`src/rtl/line_buff_ctrl_if.sv`:
```
// +----------------------------------------------------------------------------+
// | Module   : line_buff_ctrl_if                                               |
// | Brief    : Pixel-in, line-buffer and column-out bus for line_buff_ctrl.    |
// | Revision : 1.0 - initial release                                           |
// +----------------------------------------------------------------------------+
`default_nettype none

interface line_buff_ctrl_if #(
    parameter int ADDR_W = 11
);
    logic              in_valid;
    logic              in_sof;
    logic [7:0]        in_data;

    logic [ADDR_W-1:0] lb_addr;
    logic [2:0]        lb_we;
    logic [7:0]        lb_wdata;
    logic [7:0]        lb_rdata0;
    logic [7:0]        lb_rdata1;
    logic [7:0]        lb_rdata2;

    logic              out_valid;
    logic [7:0]        out_top;
    logic [7:0]        out_mid;
    logic [7:0]        out_bot;
    logic [ADDR_W-1:0] out_x;
    logic [10:0]       out_y;
    logic              frame_done;

    // Controller view
    modport master (
        input  in_valid, in_sof, in_data,
        input  lb_rdata0, lb_rdata1, lb_rdata2,
        output lb_addr, lb_we, lb_wdata,
        output out_valid, out_top, out_mid, out_bot, out_x, out_y, frame_done
    );

    // Environment view: pixel source, line buffers and filter stage
    modport slave (
        output in_valid, in_sof, in_data,
        output lb_rdata0, lb_rdata1, lb_rdata2,
        input  lb_addr, lb_we, lb_wdata,
        input  out_valid, out_top, out_mid, out_bot, out_x, out_y, frame_done
    );
endinterface

`default_nettype wire

```
`src/rtl/line_buff_ctrl.sv`:
```
// +----------------------------------------------------------------------------+
// | Module   : line_buff_ctrl                                                  |
// | Brief    : Three-line-buffer ring sequencer producing 3-pixel columns.     |
// |            Option macro: LINE_BUFF_CTRL_BORDER_REPLICATE_EN (edge rows).   |
// | Revision : 1.0 - initial release                                           |
// +----------------------------------------------------------------------------+
`default_nettype none

module line_buff_ctrl #(
    parameter int IMG_WIDTH  = 1600,
    parameter int IMG_HEIGHT = 1200,
    parameter int ADDR_W     = 11
) (
    input  wire logic       clk,
    input  wire logic       rst_n,
    line_buff_ctrl_if.master bus
);
    typedef enum logic [1:0] {
        ST_IDLE = 2'd0,
        ST_FILL = 2'd1,
        ST_RUN  = 2'd2
    } state_t;

    localparam logic [ADDR_W-1:0] c_x_last = ADDR_W'(IMG_WIDTH - 1);
    localparam logic [10:0]       c_y_last = 11'(IMG_HEIGHT - 1);

    function automatic logic [1:0] rot(input logic [1:0] s);
        return (s == 2'd2) ? 2'd0 : s + 2'd1;
    endfunction

    function automatic logic [7:0] pick(input logic [1:0] s, input logic [7:0] d0,
                                        input logic [7:0] d1, input logic [7:0] d2);
        case (s)
            2'd0:    return d0;
            2'd1:    return d1;
            default: return d2;
        endcase
    endfunction

    state_t            r_state;
    state_t            w_state_nxt;
    logic [ADDR_W-1:0] r_x;
    logic [10:0]       r_y;
    logic [1:0]        r_wr_sel;

    logic [ADDR_W-1:0] w_cur_x;
    logic [10:0]       w_cur_y;
    logic [1:0]        w_cur_sel;
    logic              w_accept;
    logic              w_eol;
    logic              w_last;
    logic              w_emit;
    logic [ADDR_W-1:0] w_x_nxt;
    logic [10:0]       w_y_nxt;
    logic [1:0]        w_sel_nxt;

    logic              r_p_valid;
    logic [1:0]        r_p_sel;
    logic              r_frame_done;
    logic [7:0]        r_out_bot;
    logic [ADDR_W-1:0] r_out_x;
    logic [10:0]       r_out_y;
    logic [7:0]        r_hold_top;
    logic [7:0]        r_hold_mid;
    logic [7:0]        w_top_rd;
    logic [7:0]        w_mid_rd;
`ifdef LINE_BUFF_CTRL_BORDER_REPLICATE_EN
    logic              r_p_row0;
    logic              r_p_row1;
`endif

    // in_sof overrides the position so the restarting pixel lands at (0,0) in buffer 0
    always_comb begin
        w_cur_x   = bus.in_sof ? '0    : r_x;
        w_cur_y   = bus.in_sof ? '0    : r_y;
        w_cur_sel = bus.in_sof ? 2'd0  : r_wr_sel;
        w_accept  = rst_n && bus.in_valid && (bus.in_sof || (r_state != ST_IDLE));
        w_eol     = (w_cur_x == c_x_last);
        w_last    = w_eol && (w_cur_y == c_y_last);
`ifdef LINE_BUFF_CTRL_BORDER_REPLICATE_EN
        w_emit    = w_accept;
`else
        w_emit    = w_accept && (w_cur_y >= 11'd2);
`endif
        bus.lb_addr  = w_cur_x;
        bus.lb_wdata = bus.in_data;
        bus.lb_we    = w_accept ? (3'b001 << w_cur_sel) : 3'b000;
    end

    always_comb begin
        w_state_nxt = r_state;
        w_x_nxt     = r_x;
        w_y_nxt     = r_y;
        w_sel_nxt   = r_wr_sel;
        if (w_accept) begin
            if (w_last) begin
                w_state_nxt = ST_IDLE;
                w_x_nxt     = '0;
                w_y_nxt     = '0;
                w_sel_nxt   = 2'd0;
            end else if (w_eol) begin
                w_x_nxt     = '0;
                w_y_nxt     = w_cur_y + 11'd1;
                w_sel_nxt   = rot(w_cur_sel);
                w_state_nxt = (w_cur_y >= 11'd1) ? ST_RUN : ST_FILL;
            end else begin
                w_x_nxt     = w_cur_x + 1'b1;
                w_y_nxt     = w_cur_y;
                w_sel_nxt   = w_cur_sel;
                w_state_nxt = bus.in_sof ? ST_FILL : r_state;
            end
        end
    end

    always_ff @(posedge clk) begin
        if (!rst_n) begin
            r_state      <= ST_IDLE;
            r_x          <= '0;
            r_y          <= '0;
            r_wr_sel     <= 2'd0;
            r_p_valid    <= 1'b0;
            r_p_sel      <= 2'd0;
            r_frame_done <= 1'b0;
            r_out_bot    <= '0;
            r_out_x      <= '0;
            r_out_y      <= '0;
            r_hold_top   <= '0;
            r_hold_mid   <= '0;
`ifdef LINE_BUFF_CTRL_BORDER_REPLICATE_EN
            r_p_row0     <= 1'b0;
            r_p_row1     <= 1'b0;
`endif
        end else begin
            r_state      <= w_state_nxt;
            r_x          <= w_x_nxt;
            r_y          <= w_y_nxt;
            r_wr_sel     <= w_sel_nxt;
            r_p_valid    <= w_emit;
            r_frame_done <= w_emit && w_last;
            if (w_emit) begin
                r_p_sel   <= w_cur_sel;
                r_out_bot <= bus.in_data;
                r_out_x   <= w_cur_x;
                r_out_y   <= w_cur_y;
`ifdef LINE_BUFF_CTRL_BORDER_REPLICATE_EN
                r_p_row0  <= (w_cur_y == 11'd0);
                r_p_row1  <= (w_cur_y == 11'd1);
`endif
            end
            // Read data is only valid for one cycle; keep a copy for the hold phase
            if (r_p_valid) begin
                r_hold_top <= w_top_rd;
                r_hold_mid <= w_mid_rd;
            end
        end
    end

    // Row y-1 sits in buffer (w+2)%3, row y-2 in buffer (w+1)%3
    always_comb begin
        w_mid_rd = pick(rot(rot(r_p_sel)), bus.lb_rdata0, bus.lb_rdata1, bus.lb_rdata2);
        w_top_rd = pick(rot(r_p_sel), bus.lb_rdata0, bus.lb_rdata1, bus.lb_rdata2);
`ifdef LINE_BUFF_CTRL_BORDER_REPLICATE_EN
        if (r_p_row0) begin
            w_mid_rd = r_out_bot;
            w_top_rd = r_out_bot;
        end else if (r_p_row1) begin
            w_top_rd = w_mid_rd;
        end
`endif
    end

    always_comb begin
        bus.out_valid  = r_p_valid;
        bus.out_top    = r_p_valid ? w_top_rd : r_hold_top;
        bus.out_mid    = r_p_valid ? w_mid_rd : r_hold_mid;
        bus.out_bot    = r_out_bot;
        bus.out_x      = r_out_x;
        bus.out_y      = r_out_y;
        bus.frame_done = r_frame_done;
    end

endmodule

`default_nettype wire

```
`src/flat_wrapper.sv`:
```
// flat-port wrapper written by rule: the top's interface ports become plain ports
module line_buff_ctrl_flat 
#(
    parameter int IMG_WIDTH  = 1600,
    parameter int IMG_HEIGHT = 1200,
    parameter int ADDR_W     = 11
)
  (clk, rst_n, bus_in_valid, bus_in_sof, bus_in_data, bus_lb_rdata0, bus_lb_rdata1, bus_lb_rdata2, bus_lb_addr, bus_lb_we, bus_lb_wdata, bus_out_valid, bus_out_top, bus_out_mid, bus_out_bot, bus_out_x, bus_out_y, bus_frame_done);
  line_buff_ctrl_if #(.ADDR_W(ADDR_W)) bus_i ();
  input  wire logic clk;
  input  wire logic rst_n;
  input wire logic [$bits(bus_i.in_valid)-1:0] bus_in_valid;
  input wire logic [$bits(bus_i.in_sof)-1:0] bus_in_sof;
  input wire logic [$bits(bus_i.in_data)-1:0] bus_in_data;
  input wire logic [$bits(bus_i.lb_rdata0)-1:0] bus_lb_rdata0;
  input wire logic [$bits(bus_i.lb_rdata1)-1:0] bus_lb_rdata1;
  input wire logic [$bits(bus_i.lb_rdata2)-1:0] bus_lb_rdata2;
  output wire logic [$bits(bus_i.lb_addr)-1:0] bus_lb_addr;
  output wire logic [$bits(bus_i.lb_we)-1:0] bus_lb_we;
  output wire logic [$bits(bus_i.lb_wdata)-1:0] bus_lb_wdata;
  output wire logic [$bits(bus_i.out_valid)-1:0] bus_out_valid;
  output wire logic [$bits(bus_i.out_top)-1:0] bus_out_top;
  output wire logic [$bits(bus_i.out_mid)-1:0] bus_out_mid;
  output wire logic [$bits(bus_i.out_bot)-1:0] bus_out_bot;
  output wire logic [$bits(bus_i.out_x)-1:0] bus_out_x;
  output wire logic [$bits(bus_i.out_y)-1:0] bus_out_y;
  output wire logic [$bits(bus_i.frame_done)-1:0] bus_frame_done;
  assign bus_i.in_valid = bus_in_valid;
  assign bus_i.in_sof = bus_in_sof;
  assign bus_i.in_data = bus_in_data;
  assign bus_i.lb_rdata0 = bus_lb_rdata0;
  assign bus_i.lb_rdata1 = bus_lb_rdata1;
  assign bus_i.lb_rdata2 = bus_lb_rdata2;
  assign bus_lb_addr = bus_i.lb_addr;
  assign bus_lb_we = bus_i.lb_we;
  assign bus_lb_wdata = bus_i.lb_wdata;
  assign bus_out_valid = bus_i.out_valid;
  assign bus_out_top = bus_i.out_top;
  assign bus_out_mid = bus_i.out_mid;
  assign bus_out_bot = bus_i.out_bot;
  assign bus_out_x = bus_i.out_x;
  assign bus_out_y = bus_i.out_y;
  assign bus_frame_done = bus_i.frame_done;
  line_buff_ctrl #(.IMG_WIDTH(IMG_WIDTH), .IMG_HEIGHT(IMG_HEIGHT), .ADDR_W(ADDR_W)) u_core (.clk(clk), .rst_n(rst_n), .bus(bus_i));
endmodule
```
`config.mk`:
```
export PLATFORM = asap7
export DESIGN_NAME = line_buff_ctrl_flat
export DESIGN_NICKNAME = d
export VERILOG_FILES = /design/src/rtl/line_buff_ctrl_if.sv /design/src/rtl/line_buff_ctrl.sv /design/src/flat_wrapper.sv
export SDC_FILE = /design/constraint.sdc
export NUM_CORES = 1
export LEC_CHECK = 0
export BUFFER_PORTS_ARGS = -buffer_cell BUFx2_ASAP7_75t_R
export CORE_MARGIN = 0.5
export CORE_UTILIZATION = 45
export CORNER = WC
export CTS_BUF_LIST = BUFx8_ASAP7_75t_R BUFx16f_ASAP7_75t_R
export DETAILED_ROUTE_END_ITERATION = 16
export HOLD_SLACK_MARGIN = 2.0
export PLACE_DENSITY_LB_ADDON = 0.3
export SLEW_MARGIN = 20
export SYNTH_ARGS = -nofsm -noshare
export SYNTH_HDL_FRONTEND = slang
export SYNTH_SLANG_ARGS = --single-unit
export TNS_END_PERCENT = 1
```
`constraint.sdc`:
```
# times in ps, capacitances in fF
create_clock -name clk -period 810 [get_ports clk]
set_input_delay 162 -clock clk [delete_from_list [all_inputs] [get_ports clk]]
set_output_delay 162 -clock clk [all_outputs]
set_load 5 [all_outputs]
```
Word level (Yosys, flattened, before mapping). Index checks and enable logic that the tools add are counted.

RAM bits: 0. Input bits: 36. Bits in latches: 0. Memories kept: 0. Bits in read-only memories: 0. Flip-flop bits (word level): 76. Logic and storage cells: 59.

Div/mod/pow operators: 0. Bitwise logic cells: 0. $lt $le $gt $ge: 2. Reduce and logical (&&, ||, !) cells: 11. Shift-type cells: 1. $add $sub $neg: 5. Multipliers: 0. Equal/unequal tests: 7. Mux-type cells: 21.

Operator list (number): $mux W11 (6); $pmux W8 S2 (2); $add A11 B1 Y11 const B (2); $eq A11 B11 Y1 const B (2); $mux W2 (10); $mux W8 (2); $ge A11 B1 Y1 const B (1); $ge A11 B2 Y1 const B (1); $add A2 B1 Y2 const B (3); $eq A2 B2 Y1 const B (3); $logic_and A1 B1 Y1 (5); $eq A2 B1 Y1 const B (2); $logic_not A2 Y1 (2); $mux W3 (1); $reduce_bool A3 Y1 (1); $shl A1 B2 Y3 const A (1); $reduce_and A2 Y1 (1); $reduce_bool A2 Y1 (1); $logic_or A1 B1 Y1 (1).

Depth between registers and ports, before layout.
Depth after elaboration: 7. Depth in mapped cells: 9. Gate-level depth less buffers: 6.

Worst setup path after synthesis. Ideal clock, no wire load.

Kind: in2out. Start: in bus_in_sof. End: out bus_lb_we[1]. Stages on the path: 4. Slack: 272.5 ps. Arrival time: 375.5 ps. Path buffers: 1. Data required time: 648.0 ps. Cell sequence: BUFx2 > INVx1 > AND3x1 > AND3x1.

Word-level cells in the longest chain between the ends: 3.

RTL lines: start, declared (line flat_wrapper.sv:13) `input wire logic [$bits(bus_i.in_sof)-1:0] bus_in_sof;`; $mux W2 or $logic_or A1 B1 Y1 (tied branches) (line line_buff_ctrl.sv:76, line_buff_ctrl.sv:77); $shl A1 B2 Y3 or $logic_and A1 B1 Y1 (tied branches) (line line_buff_ctrl.sv:87, line_buff_ctrl.sv:77); $mux W3 * (line line_buff_ctrl.sv:87) `bus.lb_we = w_accept ? (3'b001 << w_cur_sel) : 3'b000;`; end, declared (line flat_wrapper.sv:19) `output wire logic [$bits(bus_i.lb_we)-1:0] bus_lb_we;`.

Mark *: on every way between the ends. The rest lies on a longest branch, timed or not.

Final worst setup path.
Start: reg u_core.r_p_sel[1]. End: out bus_out_top[6].

Word-level cells in the longest chain between the ends: 5.

RTL lines: start, declared (line line_buff_ctrl.sv:58) `logic [1:0] r_p_sel;`; start signal, assigned (line line_buff_ctrl.sv:141) `r_p_sel <= w_cur_sel;`; $add A2 B1 Y2 or $eq A2 B2 Y1 (tied branches) (line line_buff_ctrl.sv:28) `return (s == 2'd2) ? 2'd0 : s + 2'd1;`; $mux W2 * (line line_buff_ctrl.sv:28); $eq A2 B1 Y1 or $logic_not A2 Y1 (tied branches) (line line_buff_ctrl.sv:33) `case (s)`; $pmux W8 S2 * (line line_buff_ctrl.sv:33); $mux W8 * (line line_buff_ctrl.sv:174) `bus.out_top = r_p_valid ? w_top_rd : r_hold_top;`; end, declared (line flat_wrapper.sv:22) `output wire logic [$bits(bus_i.out_top)-1:0] bus_out_top;`.

Marks and branches as above.

==> results_dict.tcl <==
set metrics [dict create \
    status "finished, final reports clean" \
    rsz0062_at_grt "false" \
    critPathSlowestCell "DFFHQNx2" \
    path_clk_slew_ps 24 \
    wirelength_um 1250 \
    die_w_um 12.8 \
    pre_cts_slack_ps 182 \
    worst_path_largest_cell_delay_ps 175 \
    synth_fa_ha_area_share_pct 0 \
    worstPathCellList "OA211x2, OR3x1, OAI21x1, BUFx2" \
    multi_input_area_um2 31.8 \
    min_from "u_core.r_x[10]" \
    grt_pass1_vias 4397 \
    worst-path-buf-inv 1 \
    reg2regPathDepth 6 \
    synthFlopType "DFFHQNx1" \
    hp-class "reg -> reg" \
    whs_path_depth 2 \
    slew_violations 0 \
    worst-path-max-fanout 33 \
    gp_congestion 0.541 \
    vias 4693 \
    synth-async-reset-ratio_pct 0 \
    tightestPinTransition_ps 220 \
    fmax_mhz 1530 \
    rrSetupSlack_ps 330 \
    route.antenna.remaining_nets 0 \
    wl_m4_um 127 \
    synth_comb_area_leader "simple AND/OR/NAND/NOR gates" \
    syn_avg_cell_area_um2 0.117 \
    gr-total-overflow 0 \
    synth.top_cell.area_share_pct 35.2 \
    syn_nets 573 \
    synthTopCellsByArea "DFFHQNx1 (35%), OA211x2 (8.3%), BUFx2 (6.8%)" \
    syn-cell-area_um2 63.0 \
    fillerInstances 743 \
    dp_hpwl_um 913 \
    pwr_density_cell_nw_per_um2 2470 \
    cp.required_ps 648 \
    grt_pass1_wl_um 2040 \
    fin_skew_ps 4.05 \
    initialDrtViolationCount 86 \
    synth.distinct_cells 32 \
    h-tree-depth 3 \
    cts_root_buffer "BUFx8" \
    slew_headroom_pct 31.3 \
    fp.dieH_um 12.8 \
    fp-row-count 43 \
    yosysSeqAreaShare_pct 35.2 \
    m3_length_um 572 \
    cts_buffer_depth 2 \
    track_usage_pct 9.57 \
    grt_max_degree 34 \
    via_per_inst 6.92 \
    area_growth_pct 11.9 \
    critPathTopFamily "flip-flops" \
    clk_latency_ps 77 \
    antenna_cells 0 \
    cts_resized 0 \
    hold_viol 0 \
    yosysMostFrequentCell "DFFHQNx1" \
    crit_type "reg -> out" \
    cts_tree "done" \
    pin_count 106 \
    postCtsHoldBufs 0 \
    rr_startpoint "u_core.r_y[5]" \
    finalNetCount 623 \
    timing.final.crit_share_pct 81.0 \
    synth-compound-area-share_pct 20.2 \
    dieArea_um2 165 \
    synthXorXnorAreaFrac_pct 1.30 \
    finalSetupViolations 0 \
    synth_area_leader_cell "DFFHQNx1" \
    cts_sinks 76 \
    fin_ws_ps 154 \
    synth-simple-area-share_pct 28.9 \
    reg2reg_to "u_core.bus.out_bot[1]" \
    setup.worst_path.end_class "output pin" \
    drc 0 \
    wire_per_inst_um 1.84 \
    final_util_pct 51.6 \
    placed_area_um2 68.2 \
    ir_worst_vdd_mv 0.982 \
    postCtsSetupBuffers 0 \
    drv_cap 0 \
    cts_made_buffers 9 \
    drive_gt1_share_pct 41.0 \
    io_buffers 105 \
    min_period_ps 656 \
    initial_core_util_pct 46.1 \
    start_kind "register" \
    final_area_um2 70.6 \
    worstPathArrival_ps 494 \
    p_leak_uw 1.02 \
    wl_m2_um 500 \
    synth_warnings 1 \
    synth_common_cells "DFFHQNx1 (76), INVx1 (68), BUFx2 (59), OA211x2 (45), NOR2x1 (42)" \
    core_area_um2 137 \
    seq_area_um2 22.2 \
    syn_inst 537 \
    synth_seq_cells 76 \
    hold-path-endpoint "u_core.r_x[10]" \
    finalPower_uw 174 \
    dr.pass1.iters 4 \
    fin_setup_tns_ps 0 \
]
==> report_power, final <==
group / internal [µW] / switching [µW]
clock network: 40.6 / 31.5
logic: 5.39 / 7.26
registers: 88.0 / 0.518
==> kinds of logic after synthesis <==
kind of cell	after synthesis
compound gates	110
simple gates	201
buf+inv	145
xor+xnor	5
flops	76
==> area by class of cell <==
class | count | area share (%)
Clock inverter | 5 | 0.413
Sequential cell | 76 | 31.4
Inverter | 70 | 4.42
Timing Repair Buffer | 114 | 12.2
Tap cell | 86 | 3.55
Clock buffer | 11 | 2.93
Multi-Input combinational cell | 316 | 45.1
==> state kept, by name, summed over array words and instances (netlist names) <==
signal and cells:
u_core.bus.out_x 11, u_core.bus.out_y 11, u_core.r_x 11, u_core.r_y 11, u_core.bus.out_bot 8, u_core.r_hold_mid 8, u_core.r_hold_top 8, u_core.r_p_sel 2
u_core.r_state 2, u_core.r_wr_sel 2, u_core.bus.frame_done 1, u_core.bus.out_valid 1
==> layer usage <==
layer / part of all wire [%] / GRT usage [%]
M7: 0 / 0
M6: 0 / 0
M5: 3.8 / 3.61
M4: 10 / 2.69
M3: 46 / 18.1
M2: 40 / 22.5
==> cells in the final DEF, fill, tap and decap left out, types with 4 or more instances in the layout <==
cell type  synthesis  layout
AO21x1             5       5
NOR2x1            42      42
AND3x1            15      15
AND2x2            26      26
OA21x2            13      13
AOI21x1            7       7
OR3x1             34      34
OA211x2           45      45
AO32x1             7       7
OR5x1              6       6
OR2x2             22      22
BUFx8              0      10
OAI22x1            4       4
NAND2x1           34      34
OAI21x1           26      26
DFFHQNx1          76      74
AND4x1             8       8
INVx1             68      70
OR4x1             10      10
BUFx2             59     111
==> worst register-to-register path: cells and delay by family (launching register included) <==
family	cells	stage delay, ps
AND/OR/NAND/NOR	4	230
flip-flops	1	115
buffers and inverters	1	77
AO/OA/AOI/OAI	1	39
==> worst max path at each step <==
stage	depth (start not counted)	slack (ps)	end	start
after floorplan	4	273	bus_lb_we[1]	bus_in_sof
after global placement	4	190	bus_lb_addr[6]	bus_in_sof
after detailed placement	5	182	bus_lb_we[1]	bus_in_sof
after CTS	4	158	bus_out_mid[1]	u_core.r_p_sel[1]
after global routing	4	144	bus_out_mid[4]	u_core.r_p_sel[1]
final	4	154	bus_out_top[6]	u_core.r_p_sel[1]
==> through the flow <==
step | instances | hold slack (ps)
6_report | 678 | 96.9
5_1_grt | 678 | 102
4_1_cts | 678 | 97.1
3_5_place_dp | 662 | 96.6
3_3_place_gp | 659 | 96.6
2_1_floorplan | 537 | 90.8
Note: power is estimated with default switching activity, not from simulation.
